**config.mk**
```make
export PLATFORM = asap7
export DESIGN_NAME = vmem_write_arbiter
export DESIGN_NICKNAME = d
export VERILOG_FILES = /design/src/rtl/vmem_write_arbiter.sv
export SDC_FILE = /design/constraint.sdc
export NUM_CORES = 1
export LEC_CHECK = 0
export BUFFER_PORTS_ARGS = -buffer_cell BUFx2_ASAP7_75t_R
export CAP_MARGIN = 5
export CORE_UTILIZATION = 46
export CORNER = TC
export DETAILED_ROUTE_END_ITERATION = 8
export HOLD_SLACK_MARGIN = 10.0
export PLACE_DENSITY = 0.83
export SYNTH_ARGS = -nofsm -noshare
export SYNTH_HDL_FRONTEND = slang
export SYNTH_SLANG_ARGS = --single-unit
```
**constraint.sdc**
```tcl
# times in ps, capacitances in fF
create_clock -name w_clk -period 370 [get_ports w_clk]
set_input_delay 74 -clock w_clk [delete_from_list [all_inputs] [get_ports w_clk]]
set_output_delay 74 -clock w_clk [all_outputs]
set_load 3 [all_outputs]
```
**src/rtl/vmem_write_arbiter.sv**
```systemverilog
// Round-robin burst arbiter sharing the video-memory write port among N_REQ drawing engines.
// Beats outside the visible square are accepted but dropped and counted.
module vmem_write_arbiter #(
    parameter int unsigned N_REQ     = 4,
    parameter int unsigned MAX_BURST = 16,
    parameter int unsigned VIS_MAX   = 239
) (
    input  logic                  w_clk,
    input  logic                  w_rst_n,
    input  logic [N_REQ-1:0]      w_req_valid,
    input  logic [16*N_REQ-1:0]   w_req_addr,
    input  logic [16*N_REQ-1:0]   w_req_data,
    output logic [N_REQ-1:0]      w_req_ready,
    input  logic                  w_freeze,
    output logic [15:0]           r_st_wadr,
    output logic [15:0]           r_st_wdata,
    output logic                  r_st_we,
    output logic [2:0]            r_grant_id,
    output logic                  r_busy,
    output logic [15:0]           r_clip_cnt
);

    localparam int unsigned GW       = 3;
    localparam int unsigned CW       = 8;
    localparam logic [CW-1:0] BURST_LIM = CW'(MAX_BURST);
    localparam logic [7:0]    VIS_LIM   = 8'(VIS_MAX);

    typedef enum logic {IDLE, GRANT} state_t;

    state_t          state, state_nxt;
    logic [GW-1:0]   rr_ptr, rr_nxt;
    logic [CW-1:0]   beat_cnt, beat_nxt;
    logic [GW-1:0]   grant_nxt;
    logic            we_nxt;
    logic [15:0]     wadr_nxt, wdata_nxt, clip_nxt;

    logic            sel_valid;
    logic [15:0]     sel_addr, sel_data;
    logic            arb_found;
    logic [GW-1:0]   arb_idx;
    logic            xfer, clipped;
    logic [GW-1:0]   grant_inc;

    // Granted requester's beat, and first valid requester scanning from rr_ptr
    always_comb begin
        sel_valid = 1'b0;
        sel_addr  = '0;
        sel_data  = '0;
        arb_found = 1'b0;
        arb_idx   = '0;
        for (int unsigned i = 0; i < N_REQ; i++) begin
            if (r_grant_id == GW'(i)) begin
                sel_valid = w_req_valid[i];
                sel_addr  = w_req_addr[16*i +: 16];
                sel_data  = w_req_data[16*i +: 16];
            end
        end
        for (int unsigned k = 0; k < N_REQ; k++) begin
            for (int unsigned j = 0; j < N_REQ; j++) begin
                if (!arb_found && w_req_valid[j] &&
                    ((32'(rr_ptr) + k == j) || (32'(rr_ptr) + k == j + N_REQ))) begin
                    arb_found = 1'b1;
                    arb_idx   = GW'(j);
                end
            end
        end
    end

    // Ready is decoded from registered grant state, gated only by freeze
    always_comb begin
        w_req_ready = '0;
        for (int unsigned i = 0; i < N_REQ; i++) begin
            w_req_ready[i] = (state == GRANT) && !w_freeze && (r_grant_id == GW'(i));
        end
    end

    assign xfer      = (state == GRANT) && sel_valid && !w_freeze;
    assign clipped   = (sel_addr[7:0] > VIS_LIM) || (sel_addr[15:8] > VIS_LIM);
    assign grant_inc = (r_grant_id == GW'(N_REQ - 1)) ? '0 : r_grant_id + GW'(1);

    // Next-state and next-output logic
    always_comb begin
        state_nxt = state;
        rr_nxt    = rr_ptr;
        beat_nxt  = beat_cnt;
        grant_nxt = r_grant_id;
        we_nxt    = 1'b0;
        wadr_nxt  = r_st_wadr;
        wdata_nxt = r_st_wdata;
        clip_nxt  = r_clip_cnt;
        case (state)
            IDLE: begin
                if (!w_freeze && arb_found) begin
                    grant_nxt = arb_idx;
                    beat_nxt  = '0;
                    state_nxt = GRANT;
                end
            end
            GRANT: begin
                if (xfer) begin
                    beat_nxt = beat_cnt + CW'(1);
                    if (clipped) begin
                        if (r_clip_cnt != 16'hFFFF) clip_nxt = r_clip_cnt + 16'd1;
                    end else begin
                        we_nxt    = 1'b1;
                        wadr_nxt  = sel_addr;
                        wdata_nxt = sel_data;
                    end
                    if (beat_cnt + CW'(1) == BURST_LIM) begin
                        state_nxt = IDLE;
                        rr_nxt    = grant_inc;
                    end
                end else if (!sel_valid && !w_freeze) begin
                    state_nxt = IDLE;
                    rr_nxt    = grant_inc;
                end
            end
            default: state_nxt = IDLE;
        endcase
    end

    always_ff @(posedge w_clk or negedge w_rst_n) begin
        if (!w_rst_n) begin
            state      <= IDLE;
            rr_ptr     <= '0;
            beat_cnt   <= '0;
            r_grant_id <= '0;
            r_busy     <= 1'b0;
            r_st_we    <= 1'b0;
            r_st_wadr  <= '0;
            r_st_wdata <= '0;
            r_clip_cnt <= '0;
        end else begin
            state      <= state_nxt;
            rr_ptr     <= rr_nxt;
            beat_cnt   <= beat_nxt;
            r_grant_id <= grant_nxt;
            r_busy     <= (state_nxt == GRANT);
            r_st_we    <= we_nxt;
            r_st_wadr  <= wadr_nxt;
            r_st_wdata <= wdata_nxt;
            r_clip_cnt <= clip_nxt;
        end
    end

endmodule

```
==> impl_results.md, run 1 <==
- M2 usage: 0.214
- Routed length per instance: 1.88 µm
- Worst-Skew Late Latency: 64 ps
- RSZ-0062 raised after global routing: false
- HPWL after DPL: approximately 1.4 mm
- Worst-path clk slew: between 20 and 25 ps
- CP Data Arrival Time: between 200 and 300 ps
- Slew @ Worst Pin: between 150 and 200 ps
- Final setup vio count: 0
- Commonest non-fill, non-tap cell in the layout: BUFx2
- Status: finished clean
- Vias in the first global route: approximately 5600
- Pins over their slew limit: 0
- Clock sinks: 62
- Routed Wire Length: ~1.7 mm
- Mean Syn Cell Area: roughly 0.12 µm²
- Remaining antenna violation count after routing: 0
- Starting Density: 0.474
- Unique masters post-synth: 37
- GPL Wtd Cong: around 0.57
- M3 Track Usage GR: 0.205
- IO Pins: between 150 and 200
- Setup TNS: 0 ps
- PD cells: 15100 mW/mm²
- WS Path Type: reg -> out
- Ys Warns: 1
- Mapped Cells: 556
- Crit end category: primary output
- Final hold violation count: 0
- Flops & latches, synth: 62
- CP required: approximately 300 ps
- Clock Skew: about 5 ps
- Die H: 14.2 µm
- ANT cells: 0
- Largest net degree at the start of global routing: between 60 and 70
- Total CTS buffers: 9
- CP Launch Type: register
- Final Net Count: between 900 and 1000
- Slew headroom: 0.380
- Worst VDD drop: between 6000 and 7000 µV
- Static leakage: roughly 65 nW
- Final min period: between 300 and 400 ps
- Fillcell total: 814
- Die Width: 14.2 µm
- Max-capacitance violation count: 0
- CTS tree: built
- Placement Cell Area: 86.1 µm²
- Most frequent cells in the layout: BUFx2 (192), INVx1 (116), NAND2x1 (62), DFFASRHQNx1 (62), TIEHIx1 (62)
- Synthesis-to-finish area growth: 28.7%
- Tcrit/Tclk final: 0.958
- GR Overflow Total: 0
- Worst hold path class: in -> async
- Via count: between 5000 and 6000
- Fmax: 2820 MHz
- Post-DR vias/cell: around 6.5
- Sequential-to-total area share from yosys stat: 0.344
- Deepest clock path buffer count: 2
- CP Max Fanout: 60
- GR peak layer: M2
- Buffers added on ports: 190
- Die ar.: approximately 200 µm²
- Cell area after synthesis: between 60 and 70 µm²
- First-pass GRT wire length: ~2.6 mm
- CTS H-tree depth: 3
- Post-route cell area: 88.0 µm²
- Core Area: around 140 µm²
- CTS root buf: BUFx4
- Overall routing resource usage: 0.105
- Layout cell share with drive strength beyond 1: 0.427
- M4 Usage GRT: 0.0315
- First DRT Iteration DRCs: 114
- DRT Pass-1 Iters: 4
- Drc violations: 0
- Cell Rows: 44
==> final cells by class <==
| type | instances | area, µm² | share of cell area |
|---|---|---|---|
| clock buffers | 12 | 1.37 | 0.0156 |
| clock inverters | 4 | 0.350 | 0.00398 |
| inverters | 118 | 5.19 | 0.0590 |
| multi-input cells | 337 | 36.5 | 0.414 |
| flip-flops and latches | 62 | 23.5 | 0.267 |
| well taps | 88 | 2.57 | 0.0292 |
| tie cells | 63 | 2.76 | 0.0313 |
| repair buffers | 209 | 15.8 | 0.179 |
==> sequential cells by signal, summed over array words and instances, names as in the netlist <==
signal      count
r_clip_cnt     16
r_st_wadr      16
r_st_wdata     16
beat_cnt        8
r_grant_id      2
rr_ptr          2
r_st_we         1
state           1
==> per-layer routing <==
metal	wire length, µm	vias to the layer above
M5	175	0
M2	538	2966
M4	167	162
M3	800	415
M7	0	-
M6	0	0
M1	-	2239
==> report_power, final <==
part | leakage (nW) | total [mW] | internal [mW] | switching (mW)
Clock | 2.10 | 0.150 | 0.0717 | 0.0780
Combinational | 51.7 | 0.828 | 0.382 | 0.446
Sequential | 10.8 | 0.348 | 0.289 | 0.0587
Total | 64.6 | 1.33 | 0.742 | 0.583
==> what timing repair did <==
action                                 CTS  global route
setup endpoints to repair                2             2
endpoints found under the hold margin    6             0
resized for setup                        4             2
hold buffers                             1             0
cloned                                   0             0
setup buffers                            0             0
==> cells in the mapped netlist (all sizes together) <==
library cell,instances,share of area
AND2,33,0.043
AND3,23,0.030
AND4,8,0.012
AND5,2,0.0034
AO21,25,0.032
AO211,17,0.058
AO221,2,0.0043
AO32,1,0.0017
AOI21,7,0.012
AOI211,1,0.0026
AOI22,1,0.0021
BUF,37,0.046
DFFASRHQN,62,0.34
INV,118,0.076
NAND2,63,0.081
NAND3,1,0.0023
NOR2,14,0.018
OA21,7,0.010
OA211,51,0.087
OAI21,31,0.053
OR2,3,0.0038
OR3,29,0.037
OR4,3,0.0047
OR5,4,0.0068
TIEHI,1,0.00064
TIELO,1,0.00064
XNOR2,10,0.025
XOR2,1,0.0023
==> path summary, 6_finish.rpt <==
check                                           from                    endpoint  slack (ps)  cells past startpoint
setup / recovery           r_grant_id[0]$_DFFE_PN0P_              w_req_ready[2]          16                      4
hold / removal                               w_rst_n   r_st_wdata[3]$_DFFE_PN0P_          18                      2
setup reg to reg           r_grant_id[1]$_DFFE_PN0P_  r_clip_cnt[12]$_DFFE_PN0P_          22                      7
hold reg to reg             r_st_wadr[0]$_DFFE_PN0P_    r_st_wadr[0]$_DFFE_PN0P_          55                      1
max in group asynchronous                    w_rst_n   r_st_wdata[7]$_DFFE_PN0P_         234                      3
min in group w_clk          r_st_wadr[0]$_DFFE_PN0P_    r_st_wadr[0]$_DFFE_PN0P_          55                      1
==> through the flow <==
step                worst slack [ps]  total power [mW]  utilization  hold slack [ps]  cells
floorplan                       34.7              1.03            -             52.8    617
global placement                24.8              1.17        0.596             56.1    876
detailed placement              22.4              1.18        0.596             56.3    876
CTS                             6.62              1.33        0.609             15.7    893
global route                    2.21              1.38        0.609             14.0    893
finish                          15.6              1.33        0.609             18.1    893
==> cell families after synthesis <==
logic type / Yosys count / share of synthesized area
other: 2 / 0.00128
buffers and inverters: 155 / 0.122
DFF: 62 / 0.344
AOI/OAI and AO/OA: 143 / 0.263
xor gates and xnor gates: 11 / 0.0277
and+or+nand+nor: 183 / 0.243
==> worst max-delay path, stage by stage (launching register included) <==
cell         delay (ps)
DFFASRHQNx1          65
BUFx3                39
BUFx10               46
AND3x1               34
BUFx2                24
Note: power is estimated with default switching activity, not from simulation.
==> inputs of run 2 (changes only) <==
Settings changed: CORE_UTILIZATION 46 to 42, PLACE_DENSITY 0.83 to 0.78.
==> run 2 against run 1 <==
Total power increased by 0.61%. Via count increased by 1.6%. Clock power increased by 7%. Cell area increased by 0.28%. First-iteration DRC count increased by 8.8%. Global-route usage decreased by 0.69 points. Utilization decreased by 5.0 points. Clock-buffer cell count unchanged. Critical endpoint is now w_req_ready[0].
==> impl_results.md, run 2 (synthesized netlist as in run 1, its figures left out) <==
- Status: finished clean
- CP Data Arrival Time: 279 ps (about the same)
- Routed length per instance: 1.92 µm (+1.9%)
- Final min period: 353 ps (-1.22 ps)
- Worst path slowest cell: DFFASRHQNx1
- Crit path buf inv count: 3 (unchanged)
- Final hold violation count: 0 (unchanged)
- Crit-path cells: BUFx3, BUFx6f, AND3x1, BUFx2
- Via count: 5874 (+1.6%)
- Synthesis-to-finish area growth: 29.1%
- Final Net Count: 935 (unchanged)
- CP required: 296 ps (about the same)
- Clock Skew: 4.00 ps (-0.891 ps)
- Reg2reg start: r_grant_id[1]$_DFFE_PN0P_
- Commonest non-fill, non-tap cell in the layout: BUFx2
- Post-DR vias/cell: 6.55 (+1.1%)
- Overall routing resource usage: 0.0980 (-0.00691)
- Pwr Total: 1.33 mW (+0.61%)
- Setup TNS: 0 ps (unchanged)
- Final setup vio count: 0 (unchanged)
- PD cells: 15100 mW/mm² (+0.33%)
- Cell Rows: 46 (+4.5%)
- Starting Density: 0.434 (-0.0399)
- Worst Reg2Reg Path Length in Cells: 7 (unchanged)
- Largest net degree at the start of global routing: 52 (-15%)
- WS Path Type: reg -> out
- Worst-Skew Late Latency: 63 ps (about the same)
- Core Area: 158 µm² (+9.2%)
- Static leakage: 64.9 nW (+0.40%)
- CTS tree: built
- Worst path top cell family by delay: buffers and inverters
- First-pass GRT wire length: 2.64 mm (+0.84%)
- Vias in the first global route: 5508 (-1.5%)
- Utilization of the core after routing: 0.560 (-0.0497)
- Most frequent cells in the layout: BUFx2 (190), INVx1 (116), NAND2x1 (62), DFFASRHQNx1 (62), TIEHIx1 (62)
- CTS root buf: BUFx4
- Drc violations: 0 (unchanged)
- GR Overflow Total: 0 (unchanged)
- Buffers added on ports: 190 (unchanged)
- RSZ-0062 raised after global routing: false
- Die H: 14.8 µm (+4.0%)
- Worst hold path class: in -> async
- Slew headroom: 0.553 (+0.173)
- Worst-path clk slew: 23 ps (about the same)
- HPWL after DPL: 1.38 mm (+1.6%)
- CP Max Fanout: 51 (-15%)
- Remaining antenna violation count after routing: 0 (unchanged)
- Total CTS buffers: 9 (unchanged)
- Pins over their slew limit: 0 (unchanged)
- Layout cell share with drive strength beyond 1: 0.427 (unchanged)
- Setup Fix Bufs, Post-CTS: 0 (unchanged)
- DRT Pass-1 Iters: 3 (-1)
- Deepest clock path buffer count: 2 (unchanged)
- Max-capacitance violation count: 0 (unchanged)
- Crit end category: primary output
- Fmax: 2830 MHz (+0.35%)
- Die Width: 14.8 µm (+4.0%)
- CTS Hold Buffers Added: 0 (-1)
- CTS H-tree depth: 3 (unchanged)
- Clock sinks: 62 (unchanged)
- Worst VDD drop: 3670 µV (-42%)
- CP Launch Type: register
- IO Pins: 192 (unchanged)
- Worst R2R End: r_clip_cnt[12]$_DFFE_PN0P_
- FF-to-FF setup slack: 17 ps (-6 ps)
- ANT cells: 0 (unchanged)
- First DRT Iteration DRCs: 124 (+8.8%)
- Tcrit/Tclk final: 0.955 (-0.00331)
- GPL Wtd Cong: 0.552 (-2.7%)
- Largest stage delay on the critical path: 65 ps (about the same)
- Routed Wire Length: 1.72 mm (+2.3%)
- Slew @ Worst Pin: 143 ps (-55.5 ps)
- Largest regs: r_clip_cnt x16, r_st_wadr x16, r_st_wdata x16
- Die ar.: 218 µm² (+8.2%)
run 2: final cells by class:
cell class	count	area, µm²
fillers	875	69.4
multi-input cells	337	36.5
flip-flops and latches	62	23.5
repair buffers	209	15.8
inverters	118	5.19
tie cells	63	2.76
well taps	92	2.68
clock buffers	12	1.53
clock inverters	4	0.306
run 2: repair_timing:
action	in CTS	in global routing
hold endpoints to repair	0	0
endpoints found under the setup margin	2	0
resized for setup	4	0
run 2: where the power goes:
part           switching (mW)  internal (mW)  leakage [nW]  total, mW
clock network          0.0784         0.0818          2.33      0.160
logic                   0.446          0.382          51.7      0.828
registers              0.0565          0.289          10.8      0.345
total                   0.581          0.752          64.9       1.33
run 2: how the worst max path moves through the flow:
stage,start,endpoint,slack [ps],cells past startpoint
2_1_floorplan,r_clip_cnt[2]$_DFFE_PN0P_,r_clip_cnt[0]$_DFFE_PN0P_,35,6
3_3_place_gp,r_grant_id[1]$_DFFE_PN0P_,r_st_wadr[3]$_DFFE_PN0P_,31,7
3_5_place_dp,r_grant_id[1]$_DFFE_PN0P_,r_st_wadr[2]$_DFFE_PN0P_,28,7
4_1_cts,r_grant_id[0]$_DFFE_PN0P_,w_req_ready[0],13,4
5_1_grt,r_grant_id[0]$_DFFE_PN0P_,w_req_ready[0],3,4
6_report,r_grant_id[0]$_DFFE_PN0P_,w_req_ready[0],17,4
run 2: metal layers:
metal / vias up / global-route usage / routed length [µm]
M7: - / 0 / 0
M6: 0 / 0 / 0
M5: 0 / 0.0743 / 204
M4: 162 / 0.0252 / 169
M3: 406 / 0.181 / 765
M2: 3067 / 0.205 / 581
M1: 2239 / - / -
run 2: stage by stage:
| step | hold WS (ps) | area, µm² | cells | setup slack (ps) |
|---|---|---|---|---|
| after CTS | 25.8 | 88.2 | 897 | 12.8 |
| after global placement | 55.9 | 86.3 | 881 | 31.1 |
| after detailed placement | 56.3 | 86.3 | 881 | 28.2 |
| final | 26.4 | 88.2 | 897 | 16.8 |
| after floorplan | 52.8 | 71.0 | 617 | 34.7 |
| after global routing | 28.1 | 88.2 | 897 | 3.44 |
==> inputs of run 3 (changes only) <==
Settings changed: SETUP_SLACK_MARGIN set to 20.0.
==> run 3 against run 2 <==
First-iteration DRC count up 4.8%. Cell count up 0.33%. Combinational power up 2%. Via count up 0.12%. Total power up 1.1%. Largest power group unchanged. Utilization up 0.33 points.
==> impl_results.md, run 3 (synthesized netlist as in run 1, its figures left out) <==
- Core Area: 158 µm² (unchanged)
- Starting Density: 0.434 (unchanged)
- Die Width: 14.8 µm (unchanged)
- DP Cell Count: 881 (unchanged)
- Internal power: 0.764 mW (+1.5%)
- Reg area: 23.5 µm² (unchanged)
- First-pass GRT wire length: 2.64 mm (about the same)
- CTS H-tree depth: 3 (unchanged)
- Layout cell share with drive strength beyond 1: 0.431 (+0.00336)
- Largest net degree at the start of global routing: 52 (unchanged)
- Final Net Count: 938 (+0.32%)
- Clock Skew: 3.96 ps (-0.0375 ps)
- Setup TNS: 0 ps (unchanged)
- Psw: 0.585 mW (+0.62%)
- Commonest non-fill, non-tap cell in the layout: BUFx2
- Worst Reg2Reg Path Length in Cells: 7 (unchanged)
- Overall routing resource usage: 0.0981 (about the same)
- Comb power frac: 0.624 (+0.003)
- Fillcell total: 882 (+0.80%)
- Crit end category: register
- Final min period: 341 ps (-12.0 ps)
- Final setup vio count: 0 (unchanged)
- Worst-path clk slew: 23 ps (about the same)
- Buffers added on ports: 190 (unchanged)
- Slew @ Worst Pin: 144 ps (+0.765 ps)
- Most frequent cells in the layout: BUFx2 (190), INVx1 (115), NAND2x1 (62), DFFASRHQNx1 (62), TIEHIx1 (62)
- CTS root buf: BUFx4
- Total CTS buffers: 9 (unchanged)
- Post-DR vias/cell: 6.53 (-0.21%)
- Clock sinks: 62 (unchanged)
- Status: finished clean
- Worst-Skew Late Latency: 63 ps (about the same)
- CTS tree: built
- Routed length per instance: 1.91 µm (-0.39%)
- HPWL after DPL: 1.38 mm (unchanged)
- CP Launch Type: register
- Final WS setup: 28.8 ps (+12.0 ps)
- Static leakage: 65.7 nW (+1.3%)
- PD cells: 15200 mW/mm² (+0.53%)
- CTS Hold Buffers Added: 0 (unchanged)
- Sw Ratio: 0.434 (-0.00221)
- Tcrit/Tclk final: 0.922 (-0.0325)
- Setup WS pre-CTS: 28.2 ps (unchanged)
- Routed Wire Length: 1.72 mm (about the same)
- GR Overflow Total: 0 (unchanged)
- Deepest clock path buffer count: 2 (unchanged)
- CP required: 417 ps (+121 ps)
- Via count: 5881 (+0.12%)
- Sequential power share: 0.257 (-0.002)
- Worst VDD drop: 3670 µV (about the same)
- Drc violations: 0 (unchanged)
- Vias in the first global route: 5510 (+0.036%)
- Die ar.: 218 µm² (unchanged)
- Worst hold path class: in -> async
- RSZ-0062 raised after global routing: true
- Slew headroom: 0.551 (-0.00239)
- Clk pwr share: 0.119 (about the same)
- Remaining antenna violation count after routing: 0 (unchanged)
- Max-capacitance violation count: 0 (unchanged)
- Non-Filler Instances: 900 (+0.33%)
- Multi-input logic area: 36.5 µm² (unchanged)
- First DRT Iteration DRCs: 130 (+4.8%)
- GPL Wtd Cong: 0.552 (unchanged)
- Largest regs: r_clip_cnt x16, r_st_wadr x16, r_st_wdata x16
- IO Pins: 192 (unchanged)
- Pins over their slew limit: 0 (unchanged)
- Synthesis-to-finish area growth: 29.8%
- DRT Pass-1 Iters: 3 (unchanged)
- Cell Rows: 46 (unchanged)
- Final hold violation count: 0 (unchanged)
- Die H: 14.8 µm (unchanged)
- CP Max Fanout: 38 (-25%)
- CP Data Arrival Time: 388 ps (+109 ps)
- WS Path Type: reg -> reg
- ANT cells: 0 (unchanged)
- Fmax: 2930 MHz (+3.5%)
run 3: changes by cell type in the layout (fill, tap and decap cells not counted):
cell,delta
INVx3,+1
BUFx4f,+1
BUFx5,+1
INVx1,-1
BUFx12f,+1
run 3: repair_timing:
item | 4_1_cts | 5_1_grt
resized for setup | 6 | 9
setup buffers | 0 | 3
endpoints found under the setup margin | 2 | 38
run 3: power groups by stage:
stage	Combinational (mW)	Clock [mW]	Sequential, mW
2_1_floorplan	0.681	0	0.344
4_1_cts	0.832	0.162	0.346
3_3_place_gp	0.823	0	0.350
6_report	0.842	0.160	0.346
5_1_grt	0.883	0.169	0.352
3_5_place_dp	0.828	0	0.351
run 3: final timing paths:
path	slack [ps]	to	from
min in group w_clk	55	r_st_wdata[5]$_DFFE_PN0P_	r_st_wdata[5]$_DFFE_PN0P_
worst min register to register	55	r_st_wdata[5]$_DFFE_PN0P_	r_st_wdata[5]$_DFFE_PN0P_
worst min-delay path	28	r_st_wdata[6]$_DFFE_PN0P_	w_rst_n
worst max register to register	29	r_clip_cnt[12]$_DFFE_PN0P_	r_grant_id[1]$_DFFE_PN0P_
worst max-delay path	29	r_clip_cnt[12]$_DFFE_PN0P_	r_grant_id[1]$_DFFE_PN0P_
max in group asynchronous	247	r_st_wdata[12]$_DFFE_PN0P_	w_rst_n
run 3: routing by layer:
metal / wire length (µm) / part of all wire / GRT usage / vias to the layer above
M5: 204 / 0.12 / 0.0743 / 0
M3: 767 / 0.45 / 0.181 / 410
M2: 578 / 0.34 / 0.205 / 3062
M6: 0 / 0 / 0 / 0
M1: - / - / - / 2245
M7: 0 / 0 / 0 / -
M4: 171 / 0.099 / 0.0252 / 164
run 3: worst max-delay path, stage by stage, from the launching register on:
cell	delay, ps
DFFASRHQNx1	65
BUFx5	47
AO211x2	38
AND4x1	34
AO32x1	31
BUFx6f	26
AND5x1	43
XNOR2x2	25
run 3: final cells by class:
class,count,share of cell area
well taps,92,0.0302
inverters,118,0.0588
repair buffers,212,0.184
clock inverters,4,0.00345
flip-flops and latches,62,0.265
tie cells,63,0.0310
clock buffers,12,0.0172
multi-input cells,337,0.411
run 3: stage by stage:
step                power (mW)  hold WS (ps)  cell area (µm²)   util
finish                    1.35          27.6             88.7  0.563
global route              1.40          28.1             88.7  0.563
CTS                       1.34          25.8             88.3  0.560
detailed placement        1.18          56.3             86.3  0.548
global placement          1.17          55.9             86.3  0.548
floorplan                 1.03          52.8             71.0      -
